[config.mk]
export PLATFORM = ihp-sg13g2
export DESIGN_NAME = ext_reg_initiator
export DESIGN_NICKNAME = d
export VERILOG_FILES = /design/src/rtl/ext_reg_pkg.sv /design/src/rtl/ext_reg_timer.sv /design/src/rtl/ext_reg_initiator.sv
export SDC_FILE = /design/constraint.sdc
export NUM_CORES = 1
export LEC_CHECK = 0
export ABC_AREA = 0
export BUFFER_PORTS_ARGS = -buffer_cell sg13g2_buf_4
export CAP_MARGIN = 20
export CORE_ASPECT_RATIO = 1.75
export CORE_MARGIN = 30
export CORE_UTILIZATION = 44
export DETAILED_ROUTE_END_ITERATION = 12
export MAX_ROUTING_LAYER = Metal4
export PLACE_DENSITY_LB_ADDON = 0.08
export SETUP_SLACK_MARGIN = 0.2
export SYNTH_ARGS = -nofsm -noshare
export SYNTH_HDL_FRONTEND = slang
export SYNTH_SLANG_ARGS = --single-unit
[constraint.sdc]
create_clock -name clk -period 1.1 [get_ports clk]
set_clock_uncertainty 0.05 [all_clocks]
set_input_delay 0.22 -clock clk [delete_from_list [all_inputs] [get_ports clk]]
set_output_delay 0.22 -clock clk [all_outputs]
set_load 0.1 [all_outputs]
[src/rtl/ext_reg_pkg.sv]
// Shared definitions for the external register initiator.
// Holds the transaction FSM state encoding and the timeout counter width.
// No logic; imported by ext_reg_initiator and ext_reg_timer.
package ext_reg_pkg;

    // Width of the ack timeout counter; TIMEOUT must fit (2..255).
    localparam int TMR_W = 8;

    typedef enum logic [1:0] {
        ST_IDLE  = 2'd0,
        ST_ISSUE = 2'd1,
        ST_WAIT  = 2'd2,
        ST_RESP  = 2'd3
    } state_t;

endpackage

[src/rtl/ext_reg_timer.sv]
// Ack timeout counter: counts cycles spent waiting for an external ack.
// Latency: expired is combinational on the cycle the count would reach LIMIT.
// Backpressure: none; clear has priority over enable.
//
// Ports: clk, rst (sync active-low), clear (force count to 0),
//        enable (count this cycle), expired (this enabled cycle is the LIMIT-th).
module ext_reg_timer
    import ext_reg_pkg::*;
#(
    parameter int LIMIT = 16
) (
    input  logic clk,
    input  logic rst,
    input  logic clear,
    input  logic enable,
    output logic expired
);

    logic [TMR_W-1:0] cnt;

    always_ff @(posedge clk) begin
        if (!rst) begin
            cnt <= '0;
        end else if (clear) begin
            cnt <= '0;
        end else if (enable) begin
            cnt <= cnt + 1'b1;
        end
    end

    // The count "reaches" LIMIT on the edge that ends this cycle.
    assign expired = enable && (cnt == TMR_W'(LIMIT - 1));

endmodule

[src/rtl/ext_reg_initiator.sv]
// Bridges a CPU register request to a one-hot external register request and
// returns the external ack (or a timeout/range error) to the CPU.
// Latency: req one cycle after accept; CPU ack one cycle after the external ack.
// Backpressure: cpu_req_stall is high whenever a transaction is outstanding.
//
// Ports: clk, rst (sync active-low);
//        CPU side   cpu_req/cpu_req_is_wr/cpu_subword/cpu_wr_data/cpu_wr_biten in,
//                   cpu_req_stall, cpu_rd_ack/err/data, cpu_wr_ack/err out;
//        external   req (one-hot per subword), req_is_wr, wr_data, wr_biten out,
//                   rd_ack/rd_data, wr_ack in.
module ext_reg_initiator
    import ext_reg_pkg::*;
#(
    parameter  int WIDTH    = 32,
    parameter  int SUBWORDS = 1,
    parameter  int TIMEOUT  = 16,
    localparam int IW       = (SUBWORDS > 1) ? $clog2(SUBWORDS) : 1
) (
    input  logic                clk,
    input  logic                rst,
    input  logic                cpu_req,
    input  logic                cpu_req_is_wr,
    input  logic [IW-1:0]       cpu_subword,
    input  logic [WIDTH-1:0]    cpu_wr_data,
    input  logic [WIDTH-1:0]    cpu_wr_biten,
    output logic                cpu_req_stall,
    output logic                cpu_rd_ack,
    output logic                cpu_rd_err,
    output logic [WIDTH-1:0]    cpu_rd_data,
    output logic                cpu_wr_ack,
    output logic                cpu_wr_err,
    output logic [SUBWORDS-1:0] req,
    output logic                req_is_wr,
    output logic [WIDTH-1:0]    wr_data,
    output logic [WIDTH-1:0]    wr_biten,
    input  logic                rd_ack,
    input  logic [WIDTH-1:0]    rd_data,
    input  logic                wr_ack
);

    state_t              state;
    state_t              state_nxt;
    logic                accept;
    logic                sub_ok;
    logic                ack_match;
    logic [SUBWORDS-1:0] req_onehot;
    logic                resp_vld;
    logic                resp_wr;
    logic                resp_err;
    logic                tmr_clear;
    logic                tmr_enable;
    logic                tmr_expired;

    // Subword decode; an out-of-range index never reaches the external side.
    always_comb begin
        req_onehot = '0;
        for (int i = 0; i < SUBWORDS; i++) begin
            req_onehot[i] = (cpu_subword == IW'(i));
        end
        sub_ok = (32'(cpu_subword) < 32'(SUBWORDS));
    end

    // req_is_wr doubles as the captured direction of the outstanding request.
    assign ack_match = req_is_wr ? wr_ack : rd_ack;

    // Counter is held at zero outside WAIT so every WAIT starts from 0.
    assign tmr_clear = (state != ST_WAIT);

    ext_reg_timer #(
        .LIMIT (TIMEOUT)
    ) u_timer (
        .clk     (clk),
        .rst     (rst),
        .clear   (tmr_clear),
        .enable  (tmr_enable),
        .expired (tmr_expired)
    );

    always_comb begin
        state_nxt  = state;
        accept     = 1'b0;
        resp_vld   = 1'b0;
        resp_wr    = req_is_wr;
        resp_err   = 1'b0;
        tmr_enable = 1'b0;
        case (state)
            ST_IDLE: begin
                if (cpu_req) begin
                    accept = 1'b1;
                    if (sub_ok) begin
                        state_nxt = ST_ISSUE;
                    end else begin
                        // Bad subword: answer immediately with an error.
                        state_nxt = ST_RESP;
                        resp_vld  = 1'b1;
                        resp_wr   = cpu_req_is_wr;
                        resp_err  = 1'b1;
                    end
                end
            end
            ST_ISSUE: begin
                state_nxt = ST_WAIT;
            end
            ST_WAIT: begin
                // Ack beats the timeout when both land on the same cycle.
                tmr_enable = !ack_match;
                if (ack_match) begin
                    state_nxt = ST_RESP;
                    resp_vld  = 1'b1;
                end else if (tmr_expired) begin
                    state_nxt = ST_RESP;
                    resp_vld  = 1'b1;
                    resp_err  = 1'b1;
                end
            end
            ST_RESP: begin
                state_nxt = ST_IDLE;
            end
            default: begin
                state_nxt = ST_IDLE;
            end
        endcase
    end

    // All outputs are registered from next-state decisions so they line up
    // with the state they belong to.
    always_ff @(posedge clk) begin
        if (!rst) begin
            state         <= ST_IDLE;
            cpu_req_stall <= 1'b0;
            req           <= '0;
            req_is_wr     <= 1'b0;
            wr_data       <= '0;
            wr_biten      <= '0;
            cpu_rd_ack    <= 1'b0;
            cpu_rd_err    <= 1'b0;
            cpu_rd_data   <= '0;
            cpu_wr_ack    <= 1'b0;
            cpu_wr_err    <= 1'b0;
        end else begin
            state         <= state_nxt;
            cpu_req_stall <= (state_nxt != ST_IDLE);
            // req is the captured subword, visible only for the ISSUE cycle.
            req           <= (accept && sub_ok) ? req_onehot : '0;
            if (accept) begin
                req_is_wr <= cpu_req_is_wr;
                wr_data   <= cpu_wr_data;
                wr_biten  <= cpu_wr_biten;
            end
            cpu_rd_ack    <= resp_vld && !resp_wr;
            cpu_rd_err    <= resp_vld && !resp_wr && resp_err;
            cpu_rd_data   <= (resp_vld && !resp_wr && !resp_err) ? rd_data : '0;
            cpu_wr_ack    <= resp_vld && resp_wr;
            cpu_wr_err    <= resp_vld && resp_wr && resp_err;
        end
    end

endmodule

==> metrics.md, run 1 <==
| Metric | Value |
|---|---|
| Status | stopped before the end |
| Failed at | clock tree synthesis (4_1_cts) |
| Log Error | [ERROR DPL-0038] Utilization greater than 100%, impossible to legalize |
| Initial Utilization | 0.4478 |
| Mapped Area | 8502 sq um |
| Io pins | 206 |
| Die X | 165.1 microns |
| Avg Cell Area, Syn | 19.15 sq um |
| CTS Hold Buffers Added | 92 |
| Synth warn | 1 |
| Top FF cell, synth | dfrbpq_1 |
| Cts bufs inserted | 49 |
| Cells after synthesis | 444 |
| Rows | 48 |
| Synth unique cells | 27 |
| CTS sink cnt | 113 |
| Resized Gates After CTS | 442 |
| PortBufs | 205 |
| Gpl congestion | 0.7805 |
| Post-synthesis sequential area ratio | 0.6511 |
| H-tree Lvls | 5 |
| # Post-CTS Setup Buffers | 83 |
| Placed Area | 12880 sq um |
| Root buf cell | buf_8 |
| Clk buf depth | 3 |
| Hpwl dp | 19.55 mm |
| DIE HEIGHT | 243.9 microns |
| Synthesis-stage register bit count | 113 |
## cell families after synthesis
logic type	synth area share
AND/OR/NAND/NOR	0.2057
multiplexers	0.002134
other	0.0008536
buffers and inverters	0.04247
flip-flops	0.6511
XOR/XNOR	0.01195
AO/OA/AOI/OAI	0.08579
## metrics by stage
step | std cells | util | worst slack (ps) | TNS (ps)
detailed placement | 808 | 0.6782 | -105.6 | -5232
floorplan | 556 | - | -229.6 | -7483
global placement | 808 | 0.6782 | -85.46 | -4026
## synth_stat cells (2+ instances only)
cell      count  share of area
a21oi_1      71          0.076
nand4_1       2         0.0026
nand3_1      67          0.071
o21ai_1       2         0.0021
inv_1         6         0.0038
or2_1         2         0.0021
a221oi_1      2         0.0034
nand2b_1      2         0.0021
buf_8         4          0.011
xnor2_1       7          0.012
nor3_1        4         0.0043
nor4_1        3         0.0038
buf_1        31          0.026
and2_1       33          0.035
a21o_1        3         0.0045
dfrbpq_1    113           0.65
nand2_1      71          0.061
nor2_1       10         0.0085
nor4_2        3         0.0077
==> run 2, diff against run 1 <==
- CORE_ASPECT_RATIO: 1.75 -> unset
- CORE_UTILIZATION: 44 -> 40
- MAX_ROUTING_LAYER: Metal4 -> unset
- PLACE_DENSITY_LB_ADDON: 0.08 -> 0.15
- SETUP_SLACK_MARGIN: 0.2 -> unset
- clock period: 1.1 -> 1.43 ns (I/O delays scaled with it)
==> metrics.md, run 2 <==
| Metric | Value |
|---|---|
| Initial Utilization | 0.4070 |
| Pint | 0.008284 W |
| Via count | 4163 |
| Failing checks | fanout limit |
| Core Util, Final | 0.6803 |
| Worst Path Max Fanout | 8 |
| 1st-pass router iterations | 4 |
| Antenna Cells | 0 |
| Pin count of the biggest net entering global routing | 17 |
| Initial DRC Count | 211 |
| Synth cell count leaders | 113 x dfrbpq_1, 71 x a21oi_1, 71 x nand2_1 |
| Nets@finish | 946 |
| Lkg Pwr | 547.4 nW |
| Final setup vio count | 0 |
| Net Switching | 0.002244 W |
| Fin. max-slew vios | 0 |
| Hold Crit Endpoint | cpu_rd_data[28] |
| Largest area contributor in the netlist | dfrbpq_1 |
| Worst vdd ir | 16950 uV |
| Core ar. | 20890 sq um |
| Worst Setup End Kind | flop |
| Most common cell after layout, fill and taps aside | buf_4 |
| Layout area overhead | 67.16% |
| CTS tree | built |
| Cells after DPL | 782 |
| DR WL/cell | 27.34 microns |
| Die area | 42350 sq um |
| Max-capacitance violation count | 0 |
| WL Metal3 | 9.121 mm |
| Synth unique cells | 27 |
| Clk buf depth | 3 |
| Slew HR | 0.8996 |
| R2R depth | 6 |
| Count leader, synth | dfrbpq_1 |
| RSZ-0062 raised after global routing | no |
| Worst hold path type | in -> reg |
| Cts bufs inserted | 49 |
| Slowest cell delay on critical path | 220 ps |
| Clk Latency, worst-skew pair | 360 ps |
| DRC | 0 |
| Buf+Inv Stages, Crit Path | 2 |
| Mapped Area | 8502 sq um |
| First-pass GRT wire length | 33.79 mm |
| H-tree Lvls | 5 |
| Power share of the clock group | 0.439 |
| Routed wire length | 23.40 mm |
| Total grt overflow | 0 |
| Post-synthesis sequential area ratio | 0.6511 |
| Vias in the first global route | 4434 |
| Synthesis-stage register bit count | 113 |
| Hpwl dp | 18.83 mm |
| Slew @ Worst Pin | 251.7 ps |
| Pins over their fanout limit | 1 |
| Io pins | 206 |
| Final antenna-violating net count | 0 |
| Sw Ratio | 0.2131 |
| Setup crit start kind | flop |
| Comb power frac | 0.128 |
| CP Data Required Time | 1620 ps |
| Most frequent cells in the layout | 206 x buf_4, 113 x tiehi, 112 x dfrbpq_1 |
| # Post-CTS Setup Buffers | 0 |
| Crit path time final | 1295 ps |
| Avg Cell Area, Syn | 19.15 sq um |
| Total track usage | 0.07295 |
| Initial antenna violation count | 0 |
| Metal2 WL | 14.01 mm |
| Hold Vio Cnt, Final | 0 |
| PortBufs | 205 |
| Most area-consuming cells after synthesis | dfrbpq_1 65%, a21oi_1 7.6%, nand3_1 7.1%, nand2_1 6.1%, and2_1 3.5% |
| Critical path's top delay family | simple AND/OR/NAND/NOR gates |
| Critical Path AT | 1490 ps |
| Largest regs | cpu_rd_data x32, wr_biten x32, wr_data x32 |
| Rows | 38 |
| CTS Hold Buffers Added | 0 |
| Pwr dens | 740.8 nW/um^2 |
| Setup tns final | 0 ps |
| CTS sink cnt | 113 |
| Slowest-stage cell, CP | dfrbpq_1 |
| Synth warn | 1 |
| DR WL Metal4 | 265 microns |
| Hold Path Cell Cnt | 2 |
| Resized Gates After CTS | 0 |
| Via density | 4.863 |
| Crit-path cells | nor4_2 -> a221oi_1 -> nor4_2 -> buf_8 -> buf_1 -> and2_1 |
| Top FF cell, synth | dfrbpq_1 |
| Worst r2r src | u_timer.cnt[4] |
| Status | finished, violations left |
| Fillers | 984 |
| DIE HEIGHT | 205.8 microns |
| Clock transition at path regs | 30 ps |
| Share of cells above drive strength 1 | 0.3166 |
| Die X | 205.8 microns |
| Root buf cell | buf_8 |
| Setup CP Type | reg -> reg |
| Cells after synthesis | 444 |
| Top cell by count, worst path | nor4_2 |
| Reg2Reg Setup Slack | 130 ps |
| Reg power frac | 0.433 |
| Final worst-path cycle share | 0.9057 |
| # Taps | 0 |
| Hold Crit Start | rd_data[28] |
| Fmax | 772.1 MHz |
| Critical R2R Capture | cpu_rd_data[5] |
| Final hold slack | 18.94 ps |
| Synth top area share | 0.6511 |
| Final cell count without fillers | 856 |
| Gpl congestion | 0.5638 |
[run 2: cell counts after synthesis]
Identical to the previous run, type by type.
[run 2: through the flow]
| stage | total power [W] | cell area [sq um] | setup WS, ps |
|---|---|---|---|
| 2_1_floorplan | 0.005421 | 9317 | 38.72 |
| 3_3_place_gp | 0.005910 | 12460 | 83.37 |
| 3_5_place_dp | 0.005923 | 12460 | 63.76 |
| 4_1_cts | 0.01057 | 14050 | 121.2 |
| 5_1_grt | 0.01086 | 14210 | 36.06 |
| 6_report | 0.01053 | 14210 | 134.9 |
[run 2: kinds of logic (layout without fill, tap and decap cells)]
| family | Yosys count | count (layout) | synth area share |
|---|---|---|---|
| AOI/OAI and AO/OA | 78 | 78 | 0.08579 |
| xor gates and xnor gates | 7 | 7 | 0.01195 |
| buffers and inverters | 42 | 342 | 0.04247 |
| DFF | 113 | 113 | 0.6511 |
| muxes | 1 | 1 | 0.002134 |
| other | 1 | 113 | 0.0008536 |
| and+or+nand+nor | 202 | 202 | 0.2057 |
[run 2: layout make-up]
class	instances	area, sq um	area share
clock buffer	49	1504	0.1058
clock inverter	15	81.65	0.005745
inverter	6	32.66	0.002298
multi-input combinational	288	2598	0.1828
sequential	113	5538	0.3896
tie	113	820.1	0.05770
timing repair buffer	272	3638	0.2560
[run 2: per-layer routing]
layer	vias to the layer above	global-route usage	share of wire
Metal1	2289	-	-
Metal4	0	0	0.011
Metal2	1819	0.1972	0.60
Metal5	-	0	0
Metal3	55	0.1047	0.39
[run 2: power by group through the flow]
stage | combinational, W | sequential [W] | clock, W
finish | 0.00135 | 0.00456 | 0.00462
detailed placement | 0.00133 | 0.00459 | 0
global route | 0.00143 | 0.00457 | 0.00486
floorplan | 0.000291 | 0.00513 | 0
global placement | 0.00132 | 0.00459 | 0
CTS | 0.00134 | 0.00456 | 0.00467
[run 2: worst max path at each step]
stage	start	end	slack, ps	cells past startpoint
after global placement	cpu_req	cpu_rd_data[3]	80	7
after global routing	u_timer.cnt[4]	cpu_rd_data[9]	40	6
after CTS	u_timer.cnt[4]	cpu_rd_data[5]	120	6
final	u_timer.cnt[4]	cpu_rd_data[5]	130	6
after detailed placement	cpu_req	cpu_rd_data[7]	60	7
after floorplan	req_is_wr	cpu_rd_data[10]	40	6
Note: power is estimated with default switching activity, not from simulation.
==> run 3, diff against run 2 <==
- CORE_UTILIZATION: 40 -> 41
- RECOVER_POWER: unset -> 100
- SYNTH_HIERARCHICAL: unset -> 1
==> metrics.md, run 3 <==
| Metric | Value |
|---|---|
| Share of cells above drive strength 1 | 0.1813 |
| Worst hold path type | in -> reg |
| Post-synthesis sequential area ratio | 0.6399 |
| Clock transition at path regs | 20 ps |
| Die area | 42130 sq um |
| Largest regs | cpu_rd_data x32, wr_biten x32, wr_data x32 |
| Synth top area share | 0.6399 |
| Synth warn | 4 |
| Finished layout cell area | 13740 sq um |
| Synth cell count leaders | 113 x dfrbpq_1, 72 x nand2_1, 70 x o21ai_1 |
| Io pins | 206 |
| Count leader, synth | dfrbpq_1 |
| Cts bufs inserted | 49 |
| CTS tree | built |
| Top FF cell, synth | dfrbpq_1 |
| CP Data Required Time | 1610 ps |
| Hold Path Cell Cnt | 2 |
| Hold Vio Cnt, Final | 0 |
| Most common cell after layout, fill and taps aside | buf_1 |
| Initial DRC Count | 292 |
| Fmax | 761.5 MHz |
| Pin count of the biggest net entering global routing | 17 |
| Critical R2R Capture | cpu_wr_err |
| # Taps | 0 |
| Final worst-path cycle share | 0.9183 |
| Initial Utilization | 0.4155 |
| CP startpoint | state[1] |
| Status | finished, violations left |
| Hpwl dp | 19.35 mm |
| Rows | 38 |
| Synthesis-stage register bit count | 113 |
| Worst r2r src | state[1] |
| Critical Path AT | 1490 ps |
| Root buf cell | buf_8 |
| Setup tns final | 0 ps |
| Initial antenna violation count | 0 |
| Final antenna-violating net count | 0 |
| First-pass GRT wire length | 34.91 mm |
| Most area-consuming cells after synthesis | dfrbpq_1 64%, nand4_1 8.3%, o21ai_1 7.3%, nand2_1 6.0%, and2_1 4.1% |
| Cells after synthesis | 450 |
| Final hold slack | 20.04 ps |
| Die X | 205.3 microns |
| Most frequent cells in the layout | 165 x buf_1, 113 x tiehi, 112 x dfrbpq_1 |
| Crit path time final | 1313 ps |
| Slew @ Worst Pin | 471.1 ps |
| Pins over their fanout limit | 1 |
| Pwr dens | 761.6 nW/um^2 |
| DR WL/cell | 28.50 microns |
| Avg Cell Area, Syn | 19.22 sq um |
| Setup CP Type | reg -> reg |
| Nets@finish | 967 |
| Worst Setup EP | cpu_wr_err |
| Clk Latency, worst-skew pair | 360 ps |
| Fin. max-slew vios | 0 |
| Worst vdd ir | 22720 uV |
| CTS sink cnt | 113 |
| Placed Area | 12570 sq um |
| Total track usage | 0.07622 |
| 1st-pass router iterations | 4 |
| R2R depth | 8 |
| Worst Path Max Fanout | 5 |
| Via density | 5.075 |
| DRC | 0 |
| DIE HEIGHT | 205.3 microns |
| PortBufs | 205 |
| Core ar. | 20820 sq um |
| Failing checks | fanout limit |
| Reg2Reg Setup Slack | 120 ps |
| Slew HR | 0.8121 |
| Worst slack, placed | 82.41 ps |
| Layout area overhead | 58.87% |
| Mapped Area | 8651 sq um |
| Fillers | 1049 |
| Final setup vio count | 0 |
| Setup crit start kind | flop |
| Gpl congestion | 0.6058 |
| Synth unique cells | 26 |
| Vias in the first global route | 4605 |
| Total grt overflow | 0 |
| Via count | 4451 |
| Antenna Cells | 0 |
| H-tree Lvls | 5 |
| RSZ-0062 raised after global routing | no |
| Largest area contributor in the netlist | dfrbpq_1 |
| Worst Setup End Kind | flop |
| Lkg Pwr | 544.4 nW |
| PnR worst setup slack | 116.8 ps |
| Clk buf depth | 3 |
| Max-capacitance violation count | 0 |
| Routed wire length | 24.99 mm |
## run 3: cell count changes in the layout (fill, tap and decap cells not counted), moves of 62 or more
cell,before,now
buf_1,45,165
buf_4,206,102
a21oi_1,71,2
o21ai_1,2,70
nand4_1,2,66
nand3_1,67,5
## run 3: worst min-delay path by stage
| stage | end | startpoint |
|---|---|---|
| after floorplan | u_timer/cnt[2] | u_timer/cnt[2] |
| after global placement | wr_data[7] | wr_data[7] |
| after detailed placement | wr_biten[7] | wr_biten[7] |
| after CTS | cpu_rd_data[22] | rd_data[22] |
| after global routing | cpu_rd_data[19] | rd_data[19] |
| final | cpu_rd_data[4] | rd_data[4] |
## run 3: area by class of cell
type                            count  area, sq um  area share
Inverter                            5        27.22    0.001980
Multi-Input combinational cell    289         2685      0.1954
Clock buffer                       49         1504      0.1094
Tie cell                          113        820.1     0.05967
Sequential cell                   113         5538      0.4029
Timing Repair Buffer              293         3088      0.2247
Clock inverter                     15        81.65    0.005941
## run 3: cells by family after synthesis
logic type / share of synthesized area
xor+xnor: 0.006711
buf+inv: 0.04803
mux: 0.01049
simple gates: 0.2162
other cells: 0.001678
flops: 0.6399
compound gates: 0.07697
## run 3: through the flow
stage | instances | power (W) | util
4_1_cts | 860 | 0.01058 | 0.6837
3_3_place_gp | 791 | 0.005910 | 0.6036
5_1_grt | 877 | 0.01078 | 0.6601
2_1_floorplan | 561 | 0.005432 | -
3_5_place_dp | 791 | 0.005926 | 0.6036
6_report | 877 | 0.01047 | 0.6601
## run 3: report_power, final
part	switching, W	internal [W]	total [W]
combinational	0.000929	0.000327	0.00126
sequential	0.0000529	0.00451	0.00456
clock	0.00131	0.00334	0.00465
## run 3: routing by layer
metal / track usage / vias up / wire (microns)
Metal1: - / 2385 / -
Metal2: 0.1923 / 2020 / 14020
Metal3: 0.1180 / 46 / 10570
Metal4: 0.002407 / 0 / 401
Metal5: 0 / - / 0
## run 3: repair_timing
item | CTS | global route
endpoints found under the setup margin | 0 | 3
setup buffers | 0 | 0
hold endpoints to repair | 5 | 17
hold buffers | 5 | 17
gates resized for setup | 0 | 2
## run 3: worst max-delay path: stages, from the launching register on
cell and delay, ps:
dfrbpq_1 200, nor2b_2 140, inv_1 70, nor2_1 90, and4_1 230, nand2_1 120
nor2b_2 120, nand2b_1 90, o21ai_1 80
==> run 4, diff against run 3 <==
- PLACE_DENSITY_LB_ADDON: 0.15 -> 0.25
- RECOVER_POWER: 100 -> unset
==> metrics.md, run 4 (synthesis gave the netlist of run 3 again) <==
| Metric | Value |
|---|---|
| Total track usage | 0.07904 |
| Clk buf depth | 3 |
| PortBufs | 205 |
| Crit path time final | 1279 ps |
| H-tree Lvls | 5 |
| Fillers | 942 |
| Pwr dens | 729.5 nW/um^2 |
| Power share of the clock group | 0.439 |
| Slew HR | 0.9063 |
| Worst Path Max Fanout | 6 |
| # Taps | 0 |
| Pint | 0.008295 W |
| Critical R2R Capture | cpu_wr_err |
| Worst hold path type | in -> reg |
| Most frequent cells in the layout | 206 x buf_4, 113 x tiehi, 112 x dfrbpq_1 |
| Worst Setup End Kind | flop |
| CTS tree | built |
| Comb power frac | 0.130 |
| Final antenna-violating net count | 0 |
| 1st-pass router iterations | 4 |
| Reg2Reg Setup Slack | 150 ps |
| Vias in the first global route | 4782 |
| Largest regs | cpu_rd_data x32, wr_biten x32, wr_data x32 |
| Lkg Pwr | 531.4 nW |
| Core ar. | 20820 sq um |
| Die X | 205.3 microns |
| Antenna Cells | 0 |
| First-pass GRT wire length | 36.57 mm |
| Hold Path Cell Cnt | 2 |
| Hold Crit Start | rd_data[1] |
| Max-capacitance violation count | 0 |
| DRC | 0 |
| Pin count of the biggest net entering global routing | 17 |
| Initial antenna violation count | 0 |
| CP startpoint | req_is_wr |
| Hold Crit Endpoint | cpu_rd_data[1] |
| Worst r2r src | req_is_wr |
| Clk Latency, worst-skew pair | 360 ps |
| Worst vdd ir | 8773 uV |
| Total grt overflow | 0 |
| FF/Latch Area | 5538 sq um |
| Critical Path AT | 1450 ps |
| Status | finished, violations left |
| Initial Utilization | 0.4155 |
| Slew @ Worst Pin | 234.9 ps |
| Net Switching | 0.002321 W |
| RSZ-0062 raised after global routing | no |
| Setup crit start kind | flop |
| Hold Vio Cnt, Final | 0 |
| Cts bufs inserted | 49 |
| Nets@finish | 972 |
| Layout area overhead | 68.23% |
| CP Data Required Time | 1600 ps |
| Root buf cell | buf_8 |
| Fmax | 781.9 MHz |
| Sw Ratio | 0.2186 |
| Area of the multi-input gates | 2693 sq um |
| Rows | 38 |
| Gpl congestion | 0.6211 |
| Fin. max-slew vios | 0 |
| Routed wire length | 25.41 mm |
| Initial DRC Count | 205 |
| Hpwl dp | 19.87 mm |
| Pins over their fanout limit | 1 |
| Final hold slack | 26.29 ps |
| Reg power frac | 0.431 |
| Share of cells above drive strength 1 | 0.3084 |
| DIE HEIGHT | 205.3 microns |
| Setup CP Type | reg -> reg |
| Final worst-path cycle share | 0.8943 |
| DR WL/cell | 28.81 microns |
| Via count | 4557 |
| CTS sink cnt | 113 |
| Die area | 42130 sq um |
| Io pins | 206 |
| Failing checks | fanout limit |
| Via density | 5.167 |
| R2R depth | 7 |
| Setup tns final | 0 ps |
| Clock transition at path regs | 20 ps |
| Most common cell after layout, fill and taps aside | buf_4 |
| Final setup vio count | 0 |
## run 4: changes by cell type in the layout (fill, tap and decap cells not counted), sizes merged
cell,before,now
buf,320,327
dlygate4sd3,22,20
## run 4: power groups by stage
stage          Sequential (W)  Combinational [W]  Clock (W)
2_1_floorplan         0.00514           0.000290          0
3_3_place_gp          0.00460            0.00132          0
3_5_place_dp          0.00460            0.00134          0
4_1_cts               0.00457            0.00137    0.00468
5_1_grt               0.00458            0.00146    0.00489
6_report              0.00457            0.00138    0.00466
## run 4: area by class of cell
| type | count | area share |
|---|---|---|
| repair buffers | 298 | 0.2673 |
| tie cells | 113 | 0.05635 |
| flip-flops and latches | 113 | 0.3805 |
| clock inverters | 15 | 0.005610 |
| inverters | 5 | 0.001870 |
| multi-input cells | 289 | 0.1850 |
| clock buffers | 49 | 0.1034 |
## run 4: stage by stage
step	worst slack, ps	utilization	total power [W]	instance area (sq um)	std cells
finish	151.1	0.6989	0.01062	14550	882
global placement	113.4	0.6069	0.005920	12640	798
CTS	120.9	0.6956	0.01062	14480	878
global route	11.03	0.6989	0.01093	14550	882
floorplan	29.77	-	0.005432	9462	561
detailed placement	89.19	0.6069	0.005941	12640	798
## run 4: worst max-delay path by stage
stage                              to  slack [ps]
after floorplan            cpu_wr_err          30
after global placement     wr_data[4]         110
after detailed placement  wr_data[18]          90
after CTS                  cpu_wr_err         120
after global routing       cpu_rd_ack          10
final                      cpu_wr_err         150
## run 4: metal layers
metal | vias to the layer above | GRT usage | wire (microns)
Metal1 | 2397 | - | -
Metal2 | 2085 | 0.1977 | 13910
Metal3 | 75 | 0.1226 | 10870
Metal4 | 0 | 0.003977 | 631
Metal5 | - | 0 | 0
## run 4: worst max-delay path: stages (launching register included)
cell,delay (ps)
dfrbpq_2,220
mux2_1,190
nor2_1,80
and4_2,210
nand2_1,100
nor2b_2,120
nand2b_1,80
o21ai_1,90
## run 4: what timing repair did
| action | in CTS | in global routing |
|---|---|---|
| endpoints found under the setup margin | 0 | 4 |
| gates resized for setup | 0 | 1 |
| setup buffers | 0 | 0 |
| endpoints found under the hold margin | 16 | 4 |
| hold buffers | 16 | 4 |
